## src/rtl/exe_res_arb_if.sv

```systemverilog
// Lane-side token bundle and arbiter result bundle
// for the shared multiplier / shifter arbiter.
interface exe_res_arb_if;
  logic        req0_i_arb;
  logic        req1_i_arb;
  logic        mul0_i_arb;
  logic        mul1_i_arb;
  logic        sh0_i_arb;
  logic        sh1_i_arb;
  logic [15:0] node0_i_arb;
  logic [15:0] node1_i_arb;
  logic [31:0] opr0_0_i_arb;
  logic [31:0] opr1_0_i_arb;
  logic [31:0] opr0_1_i_arb;
  logic [31:0] opr1_1_i_arb;

  logic        gnt0_o_arb;
  logic        gnt1_o_arb;
  logic        mul_start_o_arb;
  logic        mul_sel_o_arb;
  logic [31:0] mul_opr0_o_arb;
  logic [31:0] mul_opr1_o_arb;
  logic        sh_start_o_arb;
  logic        sh_sel_o_arb;
  logic [31:0] sh_opr0_o_arb;
  logic [31:0] sh_opr1_o_arb;
  logic        mul_busy_o_arb;
  logic        mul_done_o_arb;
  logic        mul_done_id_o_arb;
  logic [15:0] mul_done_node_o_arb;
  logic        sh_done_o_arb;
  logic        sh_done_id_o_arb;
  logic [15:0] sh_done_node_o_arb;

  modport master (
    output req0_i_arb, req1_i_arb,
    output mul0_i_arb, mul1_i_arb,
    output sh0_i_arb, sh1_i_arb,
    output node0_i_arb, node1_i_arb,
    output opr0_0_i_arb, opr1_0_i_arb,
    output opr0_1_i_arb, opr1_1_i_arb,
    input  gnt0_o_arb, gnt1_o_arb,
    input  mul_start_o_arb, mul_sel_o_arb,
    input  mul_opr0_o_arb, mul_opr1_o_arb,
    input  sh_start_o_arb, sh_sel_o_arb,
    input  sh_opr0_o_arb, sh_opr1_o_arb,
    input  mul_busy_o_arb,
    input  mul_done_o_arb, mul_done_id_o_arb,
    input  mul_done_node_o_arb,
    input  sh_done_o_arb, sh_done_id_o_arb,
    input  sh_done_node_o_arb
  );

  modport slave (
    input  req0_i_arb, req1_i_arb,
    input  mul0_i_arb, mul1_i_arb,
    input  sh0_i_arb, sh1_i_arb,
    input  node0_i_arb, node1_i_arb,
    input  opr0_0_i_arb, opr1_0_i_arb,
    input  opr0_1_i_arb, opr1_1_i_arb,
    output gnt0_o_arb, gnt1_o_arb,
    output mul_start_o_arb, mul_sel_o_arb,
    output mul_opr0_o_arb, mul_opr1_o_arb,
    output sh_start_o_arb, sh_sel_o_arb,
    output sh_opr0_o_arb, sh_opr1_o_arb,
    output mul_busy_o_arb,
    output mul_done_o_arb, mul_done_id_o_arb,
    output mul_done_node_o_arb,
    output sh_done_o_arb, sh_done_id_o_arb,
    output sh_done_node_o_arb
  );
endinterface

```

## src/rtl/exe_res_arb.sv

```systemverilog
// Round-robin arbiter for the shared multiplier and
// shifter behind the two Dec0 lanes.
module exe_res_arb #(
  parameter int MUL_LAT = 3
) (
  input logic         clk,
  input logic         rst,
  exe_res_arb_if.slave arb
);

  localparam logic [3:0] LAT = 4'(MUL_LAT);

  typedef enum logic {IDLE, BUSY} st_e;

  st_e         st_q, st_d;
  logic [3:0]  cnt_q, cnt_d;
  logic        rr_mul_q, rr_mul_d;
  logic        rr_sh_q, rr_sh_d;
  logic        lat_id_q, lat_id_d;
  logic [15:0] lat_node_q, lat_node_d;
  logic        mdone_q, mdone_d;
  logic        mdone_id_q, mdone_id_d;
  logic [15:0] mdone_node_q, mdone_node_d;
  logic        sdone_q, sdone_d;
  logic        sdone_id_q, sdone_id_d;
  logic [15:0] sdone_node_q, sdone_node_d;

  logic        m0, m1, s0, s1;
  logic        mul_ok;
  logic        mul_start, mul_sel;
  logic        sh_start, sh_sel;
  logic [15:0] mul_node, sh_node;

  // Class decode; mul wins when both flags are set
  always_comb begin
    m0 = arb.req0_i_arb & arb.mul0_i_arb;
    m1 = arb.req1_i_arb & arb.mul1_i_arb;
    s0 = arb.req0_i_arb & ~arb.mul0_i_arb
       & arb.sh0_i_arb;
    s1 = arb.req1_i_arb & ~arb.mul1_i_arb
       & arb.sh1_i_arb;
  end

  // Multiplier grant: free, or freeing at this edge
  always_comb begin
    mul_ok    = (st_q == IDLE) || (cnt_q == 4'd1);
    mul_start = 1'b0;
    mul_sel   = 1'b0;
    if (rst && mul_ok && (m0 || m1)) begin
      mul_start = 1'b1;
      mul_sel   = (m0 && m1) ? rr_mul_q : m1;
    end
  end

  // Shifter grant: pipelined, accepts every cycle
  always_comb begin
    sh_start = 1'b0;
    sh_sel   = 1'b0;
    if (rst && (s0 || s1)) begin
      sh_start = 1'b1;
      sh_sel   = (s0 && s1) ? rr_sh_q : s1;
    end
  end

  assign mul_node = mul_sel ? arb.node1_i_arb
                            : arb.node0_i_arb;
  assign sh_node  = sh_sel ? arb.node1_i_arb
                           : arb.node0_i_arb;

  assign arb.gnt0_o_arb = (mul_start & ~mul_sel)
                        | (sh_start & ~sh_sel);
  assign arb.gnt1_o_arb = (mul_start & mul_sel)
                        | (sh_start & sh_sel);

  assign arb.mul_start_o_arb = mul_start;
  assign arb.mul_sel_o_arb   = mul_sel;
  assign arb.mul_opr0_o_arb  = mul_sel
                             ? arb.opr0_1_i_arb
                             : arb.opr0_0_i_arb;
  assign arb.mul_opr1_o_arb  = mul_sel
                             ? arb.opr1_1_i_arb
                             : arb.opr1_0_i_arb;
  assign arb.sh_start_o_arb  = sh_start;
  assign arb.sh_sel_o_arb    = sh_sel;
  assign arb.sh_opr0_o_arb   = sh_sel
                             ? arb.opr0_1_i_arb
                             : arb.opr0_0_i_arb;
  assign arb.sh_opr1_o_arb   = sh_sel
                             ? arb.opr1_1_i_arb
                             : arb.opr1_0_i_arb;

  assign arb.mul_busy_o_arb      = (st_q == BUSY);
  assign arb.mul_done_o_arb      = mdone_q;
  assign arb.mul_done_id_o_arb   = mdone_id_q;
  assign arb.mul_done_node_o_arb = mdone_node_q;
  assign arb.sh_done_o_arb       = sdone_q;
  assign arb.sh_done_id_o_arb    = sdone_id_q;
  assign arb.sh_done_node_o_arb  = sdone_node_q;

  // Next state: occupancy count, tags, pointers
  always_comb begin
    cnt_d      = cnt_q;
    lat_id_d   = lat_id_q;
    lat_node_d = lat_node_q;
    if (mul_start) begin
      cnt_d      = LAT;
      lat_id_d   = mul_sel;
      lat_node_d = mul_node;
    end else if (cnt_q != 4'd0) begin
      cnt_d = cnt_q - 4'd1;
    end
    st_d = (cnt_d != 4'd0) ? BUSY : IDLE;

    // Done is shown in the last occupied cycle
    mdone_d      = (cnt_d == 4'd1);
    mdone_id_d   = mdone_d & lat_id_d;
    mdone_node_d = mdone_d ? lat_node_d : 16'h0;

    sdone_d      = sh_start;
    sdone_id_d   = sh_sel;
    sdone_node_d = sh_start ? sh_node : 16'h0;

    rr_mul_d = mul_start ? ~mul_sel : rr_mul_q;
    rr_sh_d  = sh_start ? ~sh_sel : rr_sh_q;
  end

  // State registers
  always_ff @(posedge clk or negedge rst) begin
    if (!rst) begin
      st_q         <= IDLE;
      cnt_q        <= 4'd0;
      rr_mul_q     <= 1'b0;
      rr_sh_q      <= 1'b0;
      lat_id_q     <= 1'b0;
      lat_node_q   <= 16'h0;
      mdone_q      <= 1'b0;
      mdone_id_q   <= 1'b0;
      mdone_node_q <= 16'h0;
      sdone_q      <= 1'b0;
      sdone_id_q   <= 1'b0;
      sdone_node_q <= 16'h0;
    end else begin
      st_q         <= st_d;
      cnt_q        <= cnt_d;
      rr_mul_q     <= rr_mul_d;
      rr_sh_q      <= rr_sh_d;
      lat_id_q     <= lat_id_d;
      lat_node_q   <= lat_node_d;
      mdone_q      <= mdone_d;
      mdone_id_q   <= mdone_id_d;
      mdone_node_q <= mdone_node_d;
      sdone_q      <= sdone_d;
      sdone_id_q   <= sdone_id_d;
      sdone_node_q <= sdone_node_d;
    end
  end

endmodule

```

## src/flat_wrapper.sv

```systemverilog
// flat-port wrapper written by rule: the top's interface ports become plain ports
module exe_res_arb_flat 
#(
  parameter int MUL_LAT = 3
)
  (clk, rst, arb_req0_i_arb, arb_req1_i_arb, arb_mul0_i_arb, arb_mul1_i_arb, arb_sh0_i_arb, arb_sh1_i_arb, arb_node0_i_arb, arb_node1_i_arb, arb_opr0_0_i_arb, arb_opr1_0_i_arb, arb_opr0_1_i_arb, arb_opr1_1_i_arb, arb_gnt0_o_arb, arb_gnt1_o_arb, arb_mul_start_o_arb, arb_mul_sel_o_arb, arb_mul_opr0_o_arb, arb_mul_opr1_o_arb, arb_sh_start_o_arb, arb_sh_sel_o_arb, arb_sh_opr0_o_arb, arb_sh_opr1_o_arb, arb_mul_busy_o_arb, arb_mul_done_o_arb, arb_mul_done_id_o_arb, arb_mul_done_node_o_arb, arb_sh_done_o_arb, arb_sh_done_id_o_arb, arb_sh_done_node_o_arb);
  exe_res_arb_if arb_i ();
  input logic clk;
  input logic rst;
  input wire logic [$bits(arb_i.req0_i_arb)-1:0] arb_req0_i_arb;
  input wire logic [$bits(arb_i.req1_i_arb)-1:0] arb_req1_i_arb;
  input wire logic [$bits(arb_i.mul0_i_arb)-1:0] arb_mul0_i_arb;
  input wire logic [$bits(arb_i.mul1_i_arb)-1:0] arb_mul1_i_arb;
  input wire logic [$bits(arb_i.sh0_i_arb)-1:0] arb_sh0_i_arb;
  input wire logic [$bits(arb_i.sh1_i_arb)-1:0] arb_sh1_i_arb;
  input wire logic [$bits(arb_i.node0_i_arb)-1:0] arb_node0_i_arb;
  input wire logic [$bits(arb_i.node1_i_arb)-1:0] arb_node1_i_arb;
  input wire logic [$bits(arb_i.opr0_0_i_arb)-1:0] arb_opr0_0_i_arb;
  input wire logic [$bits(arb_i.opr1_0_i_arb)-1:0] arb_opr1_0_i_arb;
  input wire logic [$bits(arb_i.opr0_1_i_arb)-1:0] arb_opr0_1_i_arb;
  input wire logic [$bits(arb_i.opr1_1_i_arb)-1:0] arb_opr1_1_i_arb;
  output wire logic [$bits(arb_i.gnt0_o_arb)-1:0] arb_gnt0_o_arb;
  output wire logic [$bits(arb_i.gnt1_o_arb)-1:0] arb_gnt1_o_arb;
  output wire logic [$bits(arb_i.mul_start_o_arb)-1:0] arb_mul_start_o_arb;
  output wire logic [$bits(arb_i.mul_sel_o_arb)-1:0] arb_mul_sel_o_arb;
  output wire logic [$bits(arb_i.mul_opr0_o_arb)-1:0] arb_mul_opr0_o_arb;
  output wire logic [$bits(arb_i.mul_opr1_o_arb)-1:0] arb_mul_opr1_o_arb;
  output wire logic [$bits(arb_i.sh_start_o_arb)-1:0] arb_sh_start_o_arb;
  output wire logic [$bits(arb_i.sh_sel_o_arb)-1:0] arb_sh_sel_o_arb;
  output wire logic [$bits(arb_i.sh_opr0_o_arb)-1:0] arb_sh_opr0_o_arb;
  output wire logic [$bits(arb_i.sh_opr1_o_arb)-1:0] arb_sh_opr1_o_arb;
  output wire logic [$bits(arb_i.mul_busy_o_arb)-1:0] arb_mul_busy_o_arb;
  output wire logic [$bits(arb_i.mul_done_o_arb)-1:0] arb_mul_done_o_arb;
  output wire logic [$bits(arb_i.mul_done_id_o_arb)-1:0] arb_mul_done_id_o_arb;
  output wire logic [$bits(arb_i.mul_done_node_o_arb)-1:0] arb_mul_done_node_o_arb;
  output wire logic [$bits(arb_i.sh_done_o_arb)-1:0] arb_sh_done_o_arb;
  output wire logic [$bits(arb_i.sh_done_id_o_arb)-1:0] arb_sh_done_id_o_arb;
  output wire logic [$bits(arb_i.sh_done_node_o_arb)-1:0] arb_sh_done_node_o_arb;
  assign arb_i.req0_i_arb = arb_req0_i_arb;
  assign arb_i.req1_i_arb = arb_req1_i_arb;
  assign arb_i.mul0_i_arb = arb_mul0_i_arb;
  assign arb_i.mul1_i_arb = arb_mul1_i_arb;
  assign arb_i.sh0_i_arb = arb_sh0_i_arb;
  assign arb_i.sh1_i_arb = arb_sh1_i_arb;
  assign arb_i.node0_i_arb = arb_node0_i_arb;
  assign arb_i.node1_i_arb = arb_node1_i_arb;
  assign arb_i.opr0_0_i_arb = arb_opr0_0_i_arb;
  assign arb_i.opr1_0_i_arb = arb_opr1_0_i_arb;
  assign arb_i.opr0_1_i_arb = arb_opr0_1_i_arb;
  assign arb_i.opr1_1_i_arb = arb_opr1_1_i_arb;
  assign arb_gnt0_o_arb = arb_i.gnt0_o_arb;
  assign arb_gnt1_o_arb = arb_i.gnt1_o_arb;
  assign arb_mul_start_o_arb = arb_i.mul_start_o_arb;
  assign arb_mul_sel_o_arb = arb_i.mul_sel_o_arb;
  assign arb_mul_opr0_o_arb = arb_i.mul_opr0_o_arb;
  assign arb_mul_opr1_o_arb = arb_i.mul_opr1_o_arb;
  assign arb_sh_start_o_arb = arb_i.sh_start_o_arb;
  assign arb_sh_sel_o_arb = arb_i.sh_sel_o_arb;
  assign arb_sh_opr0_o_arb = arb_i.sh_opr0_o_arb;
  assign arb_sh_opr1_o_arb = arb_i.sh_opr1_o_arb;
  assign arb_mul_busy_o_arb = arb_i.mul_busy_o_arb;
  assign arb_mul_done_o_arb = arb_i.mul_done_o_arb;
  assign arb_mul_done_id_o_arb = arb_i.mul_done_id_o_arb;
  assign arb_mul_done_node_o_arb = arb_i.mul_done_node_o_arb;
  assign arb_sh_done_o_arb = arb_i.sh_done_o_arb;
  assign arb_sh_done_id_o_arb = arb_i.sh_done_id_o_arb;
  assign arb_sh_done_node_o_arb = arb_i.sh_done_node_o_arb;
  exe_res_arb #(.MUL_LAT(MUL_LAT)) u_core (.clk(clk), .rst(rst), .arb(arb_i));
endmodule
```

## config.mk

```make
export PLATFORM = ihp-sg13g2
export DESIGN_NAME = exe_res_arb_flat
export DESIGN_NICKNAME = d
export VERILOG_FILES = /design/src/rtl/exe_res_arb_if.sv /design/src/rtl/exe_res_arb.sv /design/src/flat_wrapper.sv
export SDC_FILE = /design/constraint.sdc
export NUM_CORES = 1
export LEC_CHECK = 0
export BUFFER_PORTS_ARGS = -buffer_cell sg13g2_buf_1
export CORE_UTILIZATION = 40
export DETAILED_ROUTE_END_ITERATION = 16
export PLACE_DENSITY_LB_ADDON = 0.05
export RECOVER_POWER = 50
export SYNTH_ARGS = -nofsm -noshare
export SYNTH_HDL_FRONTEND = slang
export SYNTH_SLANG_ARGS = --single-unit
```

## constraint.sdc

```tcl
create_clock -name clk -period 1.1 [get_ports clk]
set_clock_uncertainty 0.05 [all_clocks]
set_input_delay 0.11 -clock clk [delete_from_list [all_inputs] [get_ports clk]]
set_output_delay 0.11 -clock clk [all_outputs]
set_load 0.005 [all_outputs]
```

# ---- Word-level counts from Yosys, hierarchy flattened
# Index checks and enable logic that the tools add are counted.
dict set report totals {
  inputBits 168
  register_bits 60
}
dict set report op_classes {
  n_reduce_logical 10
  bitwise 18
  eq_ne 2
  addsub 1
  muxes 19
}
# op count
set op_table {}
lappend op_table {{two-way mux 32 bit} 4}
lappend op_table {{two-way mux 16 bit} 5}
lappend op_table {{AND 1 bit} 11}
lappend op_table {{equality test 4 x 1 -> 1 bit (second input constant)} 2}
lappend op_table {{two-way mux 1 bit} 8}
lappend op_table {{two-way mux 4 bit} 2}
lappend op_table {{nonzero test 4 bit} 2}
lappend op_table {{logical AND 1 bit} 5}
lappend op_table {{NOT 1 bit} 5}
lappend op_table {{subtractor 4 x 1 -> 4 bit (second input constant)} 1}
lappend op_table {{logical OR 1 bit} 3}
lappend op_table {{OR 1 bit} 2}

# ---- Longest topological paths before layout
# Gate-level depths: netlist of run 1.
dict set report logic_depth {
  ltp_word 9
  mapped_depth 9
}

# ---- Least setup slack after synthesis of run 1
# No wires, ideal clock.
dict set report synth_path {
  path_kind {register -> output}
  start {reg u_core.cnt_q[1]}
  end {out arb_mul_opr0_o_arb[0]}
  arrival_time_ns 0.957
  path_stages_with_launch 8
  path_slack_ns -0.017
  required_time_ns 0.940
  cell_sequence {dfrbpq_1 -> nor3_2 -> a21oi_2 -> nand2b_2 -> inv_8 -> buf_16 -> buf_16 -> mux2_1}
}
dict set report synth_via {
  elab_chain_cells 6
}
# element line
set synth_lines {}
lappend synth_lines {{from (decl)} exe_res_arb.sv:16} ;# logic [3:0] cnt_q, cnt_d;
lappend synth_lines {{from (signal assigned)} exe_res_arb.sv:144} ;# cnt_q <= cnt_d;
lappend synth_lines {{equality test 4 x 1 -> 1 bit} exe_res_arb.sv:46} ;# mul_ok = (st_q == IDLE) || (cnt_q == 4'd1);
lappend synth_lines {{logical OR 1 bit} exe_res_arb.sv:46}
lappend synth_lines {{logical AND 1 bit (2 in series)} exe_res_arb.sv:49} ;# if (rst && mul_ok && (m0 || m1)) begin
lappend synth_lines {{two-way mux 1 bit} exe_res_arb.sv:49}
lappend synth_lines {{two-way mux 32 bit} exe_res_arb.sv:78} ;# ? arb.opr0_1_i_arb
lappend synth_lines {{to (decl)} flat_wrapper.sv:26} ;# output wire logic [$bits(arb_i.mul_opr0_o_arb)-1:0] arb_mul_opr0_o_arb;
# Every way passes these cells.

# ---- Worst setup path after layout of run 1
dict set report layout_path {
  start {reg u_core.cnt_q[3]}
  end {out arb_mul_opr0_o_arb[31]}
}
# Same word-level chain as after synthesis.

==> flow_metrics.tcl, run 1 <==
set metrics [dict create \
    stdcell_count 861 \
    drv_slew 0 \
    min_from "arb_sh1_i_arb" \
    fp.coreArea_sq_um 18900 \
    worstMarginPinSlew_ns 0.240 \
    place_inst 780 \
    io_buffers 338 \
    numCtsBuffers 17 \
    path_delay_family "buffers and inverters" \
    multi_input_area_sq_um 3860 \
    wl_mm 25.2 \
    htreeDepth 4 \
    cp-end-kind "output pin" \
    r2r_slack_ns -0.13 \
    power_density_nw_per_um2 682 \
    cp_max_fo 8 \
    dp_hpwl_mm 20.3 \
    clk_path_buf_depth 2 \
    synth_warnings 1 \
    syn_area_per_cell_sq_um 20.3 \
    dieArea_sq_um 30300 \
    relSlewSlack 0.904 \
    ys_top_cells_by_area "dfrbpq_1, mux2_1, buf_16" \
    grt_overflow 0 \
    register_area_sq_um 2940 \
    fin_hold_ws_ns 0.119 \
    worstHoldPathType "in -> reg" \
    antenna-diode-count 0 \
    syn_area_sq_um 7750 \
    crit_top_cell "buf_16" \
    critPathBufInv 4 \
    yosys.area.top_type "dfrbpq_1" \
    insertion_delay_ns 0.29 \
    max-vdd-ir-drop_mv 11.5 \
    setup-violations-final 167 \
    ys.flop_type "dfrbpq_1" \
    start_util 0.411 \
    yosys.cell_count.top_type "mux2_1" \
    routed_via_density 5.18 \
    vias 4459 \
    maxCapViolCount 0 \
    violations "max-fanout violations, negative setup slack" \
    fp.dieW_microns 174 \
    antenna_found_initial 0 \
    min_to "u_core.rr_sh_q" \
    grt_use_total 0.109 \
    synth_common_cells "mux2_1, dfrbpq_1, inv_1, o21ai_1" \
    synth_nets 549 \
    slowest_stage "dfrbpq_2" \
    synth_top_area_share 0.379 \
    finalHoldViolCount 0 \
    fp.dieH_microns 174 \
    cts_tree "built" \
    grt_pass1_wl_mm 37.1 \
    grt_max_degree 17 \
    period_share 1.34 \
    path_cells "nor3_2 -> a21oi_2 -> nand2b_2 -> inv_8 -> buf_16 -> buf_16 -> mux2_2 -> buf_2" \
    post-route-min-period_ns 1.47 \
    synth_seq_area_share 0.379 \
    worstReg2RegStart "u_core.cnt_q[3]" \
    dr.pass1.iters 4 \
    cp_data_arrival_time_ns 1.31 \
    finalSetupTns_ns -37.76 \
    slowest_delay_ns 0.18 \
    worstReg2RegEnd "u_core.lat_node_q[15]" \
    crit_required_ns 0.94 \
    grt_pass1_vias 4811 \
    whs_path_depth 4 \
    nFillCells 825 \
    postSynthCellCount 381 \
    rows 36 \
    path_clk_slew_ns 0.03 \
    drv_fanout 1 \
    root_buffer "buf_8" \
    setup_ws_ns -0.370 \
    max_clock_freq_ghz 0.680 \
    drc 0 \
    ant_nets 0 \
    cp-start-kind "flop" \
    final_util 0.722 \
    synth-seq-cells 60 \
    status "finished with violations" \
    reg2reg_depth 10 \
    nets 1027 \
    path_class "reg -> out" \
    area_growth_pct 75.9 \
    drt-initial-drc-count 235 \
    io_pins 339 \
    gp_congestion 0.660 \
    cts_sinks 60 \
    leakage_nw 489 \
    drive_above_1_share 0.262 \
    rsz0062_at_grt "true" \
    taps 0 \
    detail_route.wl_per_cell_microns 29.2 \
    synth_cell_types 27 \
]
==> per-layer routing <==
metal	vias to the layer above	global-route usage	wire (microns)
Metal3	82	0.156	10100
Metal1	2350	-	-
Metal5	-	0	0
Metal4	0	0.00582	622
Metal2	2027	0.293	14400
==> cells in the final DEF (no fill, tap or decap) <==
master / synthesis / layout
a21oi_1: 19 / 3
a21oi_2: 1 / 17
a221oi_1: 1 / 1
a22oi_1: 1 / 1
and2_1: 1 / 1
and3_1: 1 / 1
and3_2: 1 / 1
buf_1: 1 / 282
buf_16: 11 / 53
buf_2: 8 / 114
buf_4: 2 / 3
buf_8: 7 / 20
dfrbpq_1: 60 / 57
dfrbpq_2: 0 / 3
dlygate4sd2_1: 0 / 1
dlygate4sd3_1: 0 / 32
inv_1: 40 / 44
inv_8: 3 / 3
mux2_1: 155 / 155
mux2_2: 6 / 6
nand2_1: 4 / 3
nand2_2: 0 / 1
nand2b_2: 3 / 3
nand3_1: 19 / 19
nand3b_1: 2 / 2
nand4_1: 1 / 1
nor2_1: 5 / 4
nor2_2: 0 / 1
nor3_1: 4 / 4
nor3_2: 1 / 1
o21ai_1: 22 / 22
or2_1: 2 / 2
==> final cells by class <==
| type | instances | area share |
|---|---|---|
| inverters | 43 | 0.0200 |
| clock inverters | 4 | 0.00160 |
| clock buffers | 17 | 0.0549 |
| repair buffers | 488 | 0.424 |
| flip-flops and latches | 60 | 0.216 |
| multi-input cells | 249 | 0.283 |
==> where the power goes <==
group / internal, mW / switching, mW
sequential: 3.72 / 0.148
clock: 2.18 / 0.797
combinational: 1.49 / 0.963
==> registers in the layout, summed over array words and instances (netlist names) <==
signal / count
u_core.arb.mul_done_node_o_arb: 16
u_core.arb.sh_done_node_o_arb: 16
u_core.cnt_q: 4
u_core.arb.sh_done_id_o_arb: 1
u_core.arb.mul_busy_o_arb: 1
u_core.arb.mul_done_id_o_arb: 1
u_core.arb.mul_done_o_arb: 1
u_core.lat_node_q: 16
u_core.rr_sh_q: 1
u_core.rr_mul_q: 1
u_core.arb.sh_done_o_arb: 1
u_core.lat_id_q: 1
==> how the worst max path moves through the flow <==
| stage | start | to | slack, ns | cells after the start |
|---|---|---|---|---|
| floorplan | u_core.cnt_q[3] | arb_mul_opr0_o_arb[0] | 0.004 | 7 |
| global placement | rst | u_core.arb.mul_done_node_o_arb[10] | -0.15 | 5 |
| detailed placement | rst | u_core.arb.mul_done_node_o_arb[10] | -0.16 | 5 |
| CTS | u_core.cnt_q[1] | arb_mul_opr1_o_arb[19] | -0.39 | 8 |
| global route | u_core.cnt_q[3] | arb_mul_opr1_o_arb[5] | -0.45 | 8 |
| finish | u_core.cnt_q[3] | arb_mul_opr0_o_arb[31] | -0.37 | 8 |
==> repair_timing <==
item / in CTS / in global routing
endpoints found under the hold margin: 16 / 0
setup endpoints to repair: 167 / 179
hold buffers: 32 / 0
setup buffers: 24 / 15
pin swaps: 18 / 4
gates resized for setup: 171 / 61
==> cells by family (layout without fill, tap and decap cells) <==
family | count (synthesis) | count (layout) | synth area share
muxes | 161 | 161 | 0.378
buffers and inverters | 72 | 552 | 0.135
DFF | 60 | 60 | 0.379
AOI/OAI and AO/OA | 44 | 44 | 0.0531
and+or+nand+nor | 44 | 44 | 0.0545
==> stage by stage <==
step / total power [mW] / area [sq um] / setup slack [ns]
floorplan: 4.90 / 7750 / 0.00390
global placement: 5.70 / 10700 / -0.150
detailed placement: 5.74 / 10700 / -0.165
CTS: 9.26 / 13400 / -0.390
global route: 9.67 / 13600 / -0.455
finish: 9.30 / 13600 / -0.370
==> worst register-to-register path, delay by kind of cell, from the launching register on <==
kind | cells | stage delay (ns)
muxes | 1 | 0.15
AOI/OAI and AO/OA | 1 | 0.09
and+or+nand+nor | 2 | 0.24
DFF | 1 | 0.18
buffers and inverters | 6 | 0.42
No activity file was read; power rests on OpenSTA's default activity.
==> inputs of run 2 (changes only) <==
ABC_AREA = 1   (was default)
==> flow_metrics.tcl, run 2 <==
set metrics [dict create \
    synth_mux_area_frac 0 \
    ys.flop_type "dfrbpq_1" \
    fp.coreArea_sq_um 18900 \
    yosys.area.top_type "dfrbpq_1" \
    setup-violations-final 183 \
    slowest_stage "dfrbpq_2" \
    insertion_delay_ns 0.28 \
    violations "max-fanout violations, negative setup slack" \
    setup_ws_ns -0.372 \
    relSlewSlack 0.900 \
    gp_congestion 0.672 \
    path_class "reg -> out" \
    synth_cell_types 20 \
    antenna_found_initial 0 \
    path_clk_slew_ns 0.03 \
    yosys.area_share.simple 0.288 \
    numCtsBuffers 17 \
    max-vdd-ir-drop_mv 12.7 \
    cp_max_fo 8 \
    clk_path_buf_depth 2 \
    nets 1328 \
    yosys.cell_count.top_type "nand2_1" \
    htreeDepth 4 \
    power_density_nw_per_um2 646 \
    dieArea_sq_um 30600 \
    antenna-diode-count 0 \
    ant_nets 0 \
    worstMarginPinSlew_ns 0.250 \
    wl_mm 31.0 \
    r2r_slack_ns -0.31 \
    synth-seq-cells 60 \
    syn_area_per_cell_sq_um 12.0 \
    drive_above_1_share 0.331 \
    worstReg2RegEnd "u_core.arb.mul_done_node_o_arb[15]" \
    register_area_sq_um 2940 \
    io_pins 339 \
    cp_data_arrival_time_ns 1.31 \
    grt_pass1_wl_mm 43.1 \
    cts_tree "built" \
    postSynthCellCount 650 \
    leakage_nw 403 \
    grt_use_total 0.125 \
    area_growth_pct 99.5 \
    drc 0 \
    fp.dieW_microns 175 \
    slowest_delay_ns 0.18 \
    cp-start-kind "flop" \
    rows 36 \
    synth_nets 818 \
    rsz0062_at_grt "true" \
    synth_common_cells "nand2_1, o21ai_1, inv_1, dfrbpq_1, nor2_1" \
    ys_top_cells_by_area "dfrbpq_1, o21ai_1, nand2_1" \
    grt_pass1_vias 5915 \
    path_cells "nor2_2 -> nand3_1 -> nand2_2 -> nand2_2 -> buf_8 -> buf_16 -> buf_16 -> o21ai_1 -> buf_2" \
    vias 6130 \
    maxCapViolCount 0 \
    fp.dieH_microns 175 \
    grt_overflow 0 \
    cp-end-kind "output pin" \
    whs_path_depth 5 \
    drv_slew 0 \
    design_power_total_mw 10.1 \
    worstHoldPathType "in -> reg" \
    root_buffer "buf_8" \
    grt_max_degree 17 \
    final_cell_mix "buf_1, o21ai_1, buf_2" \
    post-route-min-period_ns 1.47 \
    drv_fanout 1 \
    pre_cts_ws_ns -0.196 \
    period_share 1.34 \
    synth_comb_area_leader "simple AND/OR/NAND/NOR gates" \
    critPathBufInv 4 \
    synth_warnings 1 \
    path_delay_family "buffers and inverters" \
    min_from "arb_sh0_i_arb" \
    dr.pass1.iters 5 \
    synth_top_area_share 0.376 \
    io_buffers 338 \
    cts_sinks 60 \
    multi_input_area_sq_um 4060 \
    reg2reg_depth 14 \
    syn_area_sq_um 7820 \
    finalHoldViolCount 0 \
    start_util 0.413 \
    synth-xor-area-share 0 \
    detail_route.wl_per_cell_microns 26.7 \
    crit_required_ns 0.94 \
    taps 0 \
    dp_hpwl_mm 23.1 \
    max_clock_freq_ghz 0.679 \
    routed_via_density 5.28 \
    status "finished with violations" \
    layout_commonest_cell "buf_1" \
    synth_seq_area_share 0.376 \
    synth_compound_area_frac 0.175 \
    drt-initial-drc-count 438 \
    nFillCells 709 \
    worstReg2RegStart "u_core.cnt_q[2]" \
    min_to "u_core.arb.sh_done_o_arb" \
]
run 2: changes by cell type after synthesis, moves of 6 or more:
cell and delta:
nand2_1 +175, mux2_1 -155, o21ai_1 +124, inv_1 +67, nor2_1 +31, buf_4 +25, nor2_2 +17, nand2b_1 +15
a21oi_1 -14, buf_16 -10, nand2_2 +9, mux2_2 -6
run 2: report_power, final:
| part | internal (mW) | total (mW) | switching [mW] |
|---|---|---|---|
| registers | 3.67 | 3.77 | 0.103 |
| clock network | 2.18 | 2.98 | 0.796 |
| logic | 1.82 | 3.32 | 1.50 |
| total | 7.67 | 10.1 | 2.40 |
run 2: layer usage:
layer,global-route usage,routed length [microns],vias up
Metal4,0.00534,1500,0
Metal2,0.318,16500,2802
Metal3,0.192,13000,231
Metal5,0,0,-
Metal1,-,-,3097
run 2: final cells by class:
cell class	instances	area share
Inverter	111	0.0431
Multi-Input combinational cell	436	0.260
Timing Repair Buffer	534	0.459
Sequential cell	60	0.189
Clock inverter	4	0.00140
Clock buffer	17	0.0480
run 2: cells by family (layout without fill, tap and decap cells):
kind of cell,Yosys count,in the layout
compound gates,151,151
flops,60,60
buf+inv,154,666
simple gates,285,285
run 2: metrics by stage:
stage          instance area [sq um]  utilization  hold WS [ns]  setup TNS, ns  instances
2_1_floorplan                   7820            -         0.157              0        650
3_3_place_gp                   10900        0.574         0.237         -13.42       1065
3_5_place_dp                   10900        0.574         0.239         -19.06       1065
4_1_cts                        14500        0.766         0.177         -35.71       1156
5_1_grt                        15600        0.824         0.218         -64.54       1162
6_report                       15600        0.824         0.209         -49.37       1162
run 2: timing repair:
item / 4_1_cts / 5_1_grt
gates resized for setup: 290 / 147
setup buffers: 45 / 13
hold buffers: 32 / 0
hold endpoints to repair: 16 / 0
endpoints found under the setup margin: 159 / 192
pin swaps: 22 / 32
run 2: worst register-to-register path: stages (launching register included):
cell	delay, ns
dfrbpq_2	0.18
nor2_2	0.07
nand3_1	0.13
nand2_2	0.07
buf_1	0.07
buf_2	0.08
buf_1	0.08
nand2_2	0.08
buf_8	0.11
buf_2	0.08
buf_8	0.07
nand2_2	0.03
nand2_2	0.06
nor2_2	0.08
nor2_1	0.04
run 2: worst max path at each step:
stage	cells after the start	end	from	slack, ns
floorplan	10	u_core.arb.mul_done_node_o_arb[10]	u_core.cnt_q[3]	0.06
global placement	11	u_core.arb.mul_done_node_o_arb[15]	rst	-0.16
detailed placement	11	u_core.arb.mul_done_node_o_arb[9]	rst	-0.20
CTS	10	arb_mul_opr0_o_arb[0]	u_core.cnt_q[3]	-0.30
global route	9	arb_mul_opr0_o_arb[15]	u_core.cnt_q[2]	-0.45
finish	9	arb_mul_opr1_o_arb[24]	u_core.cnt_q[2]	-0.37
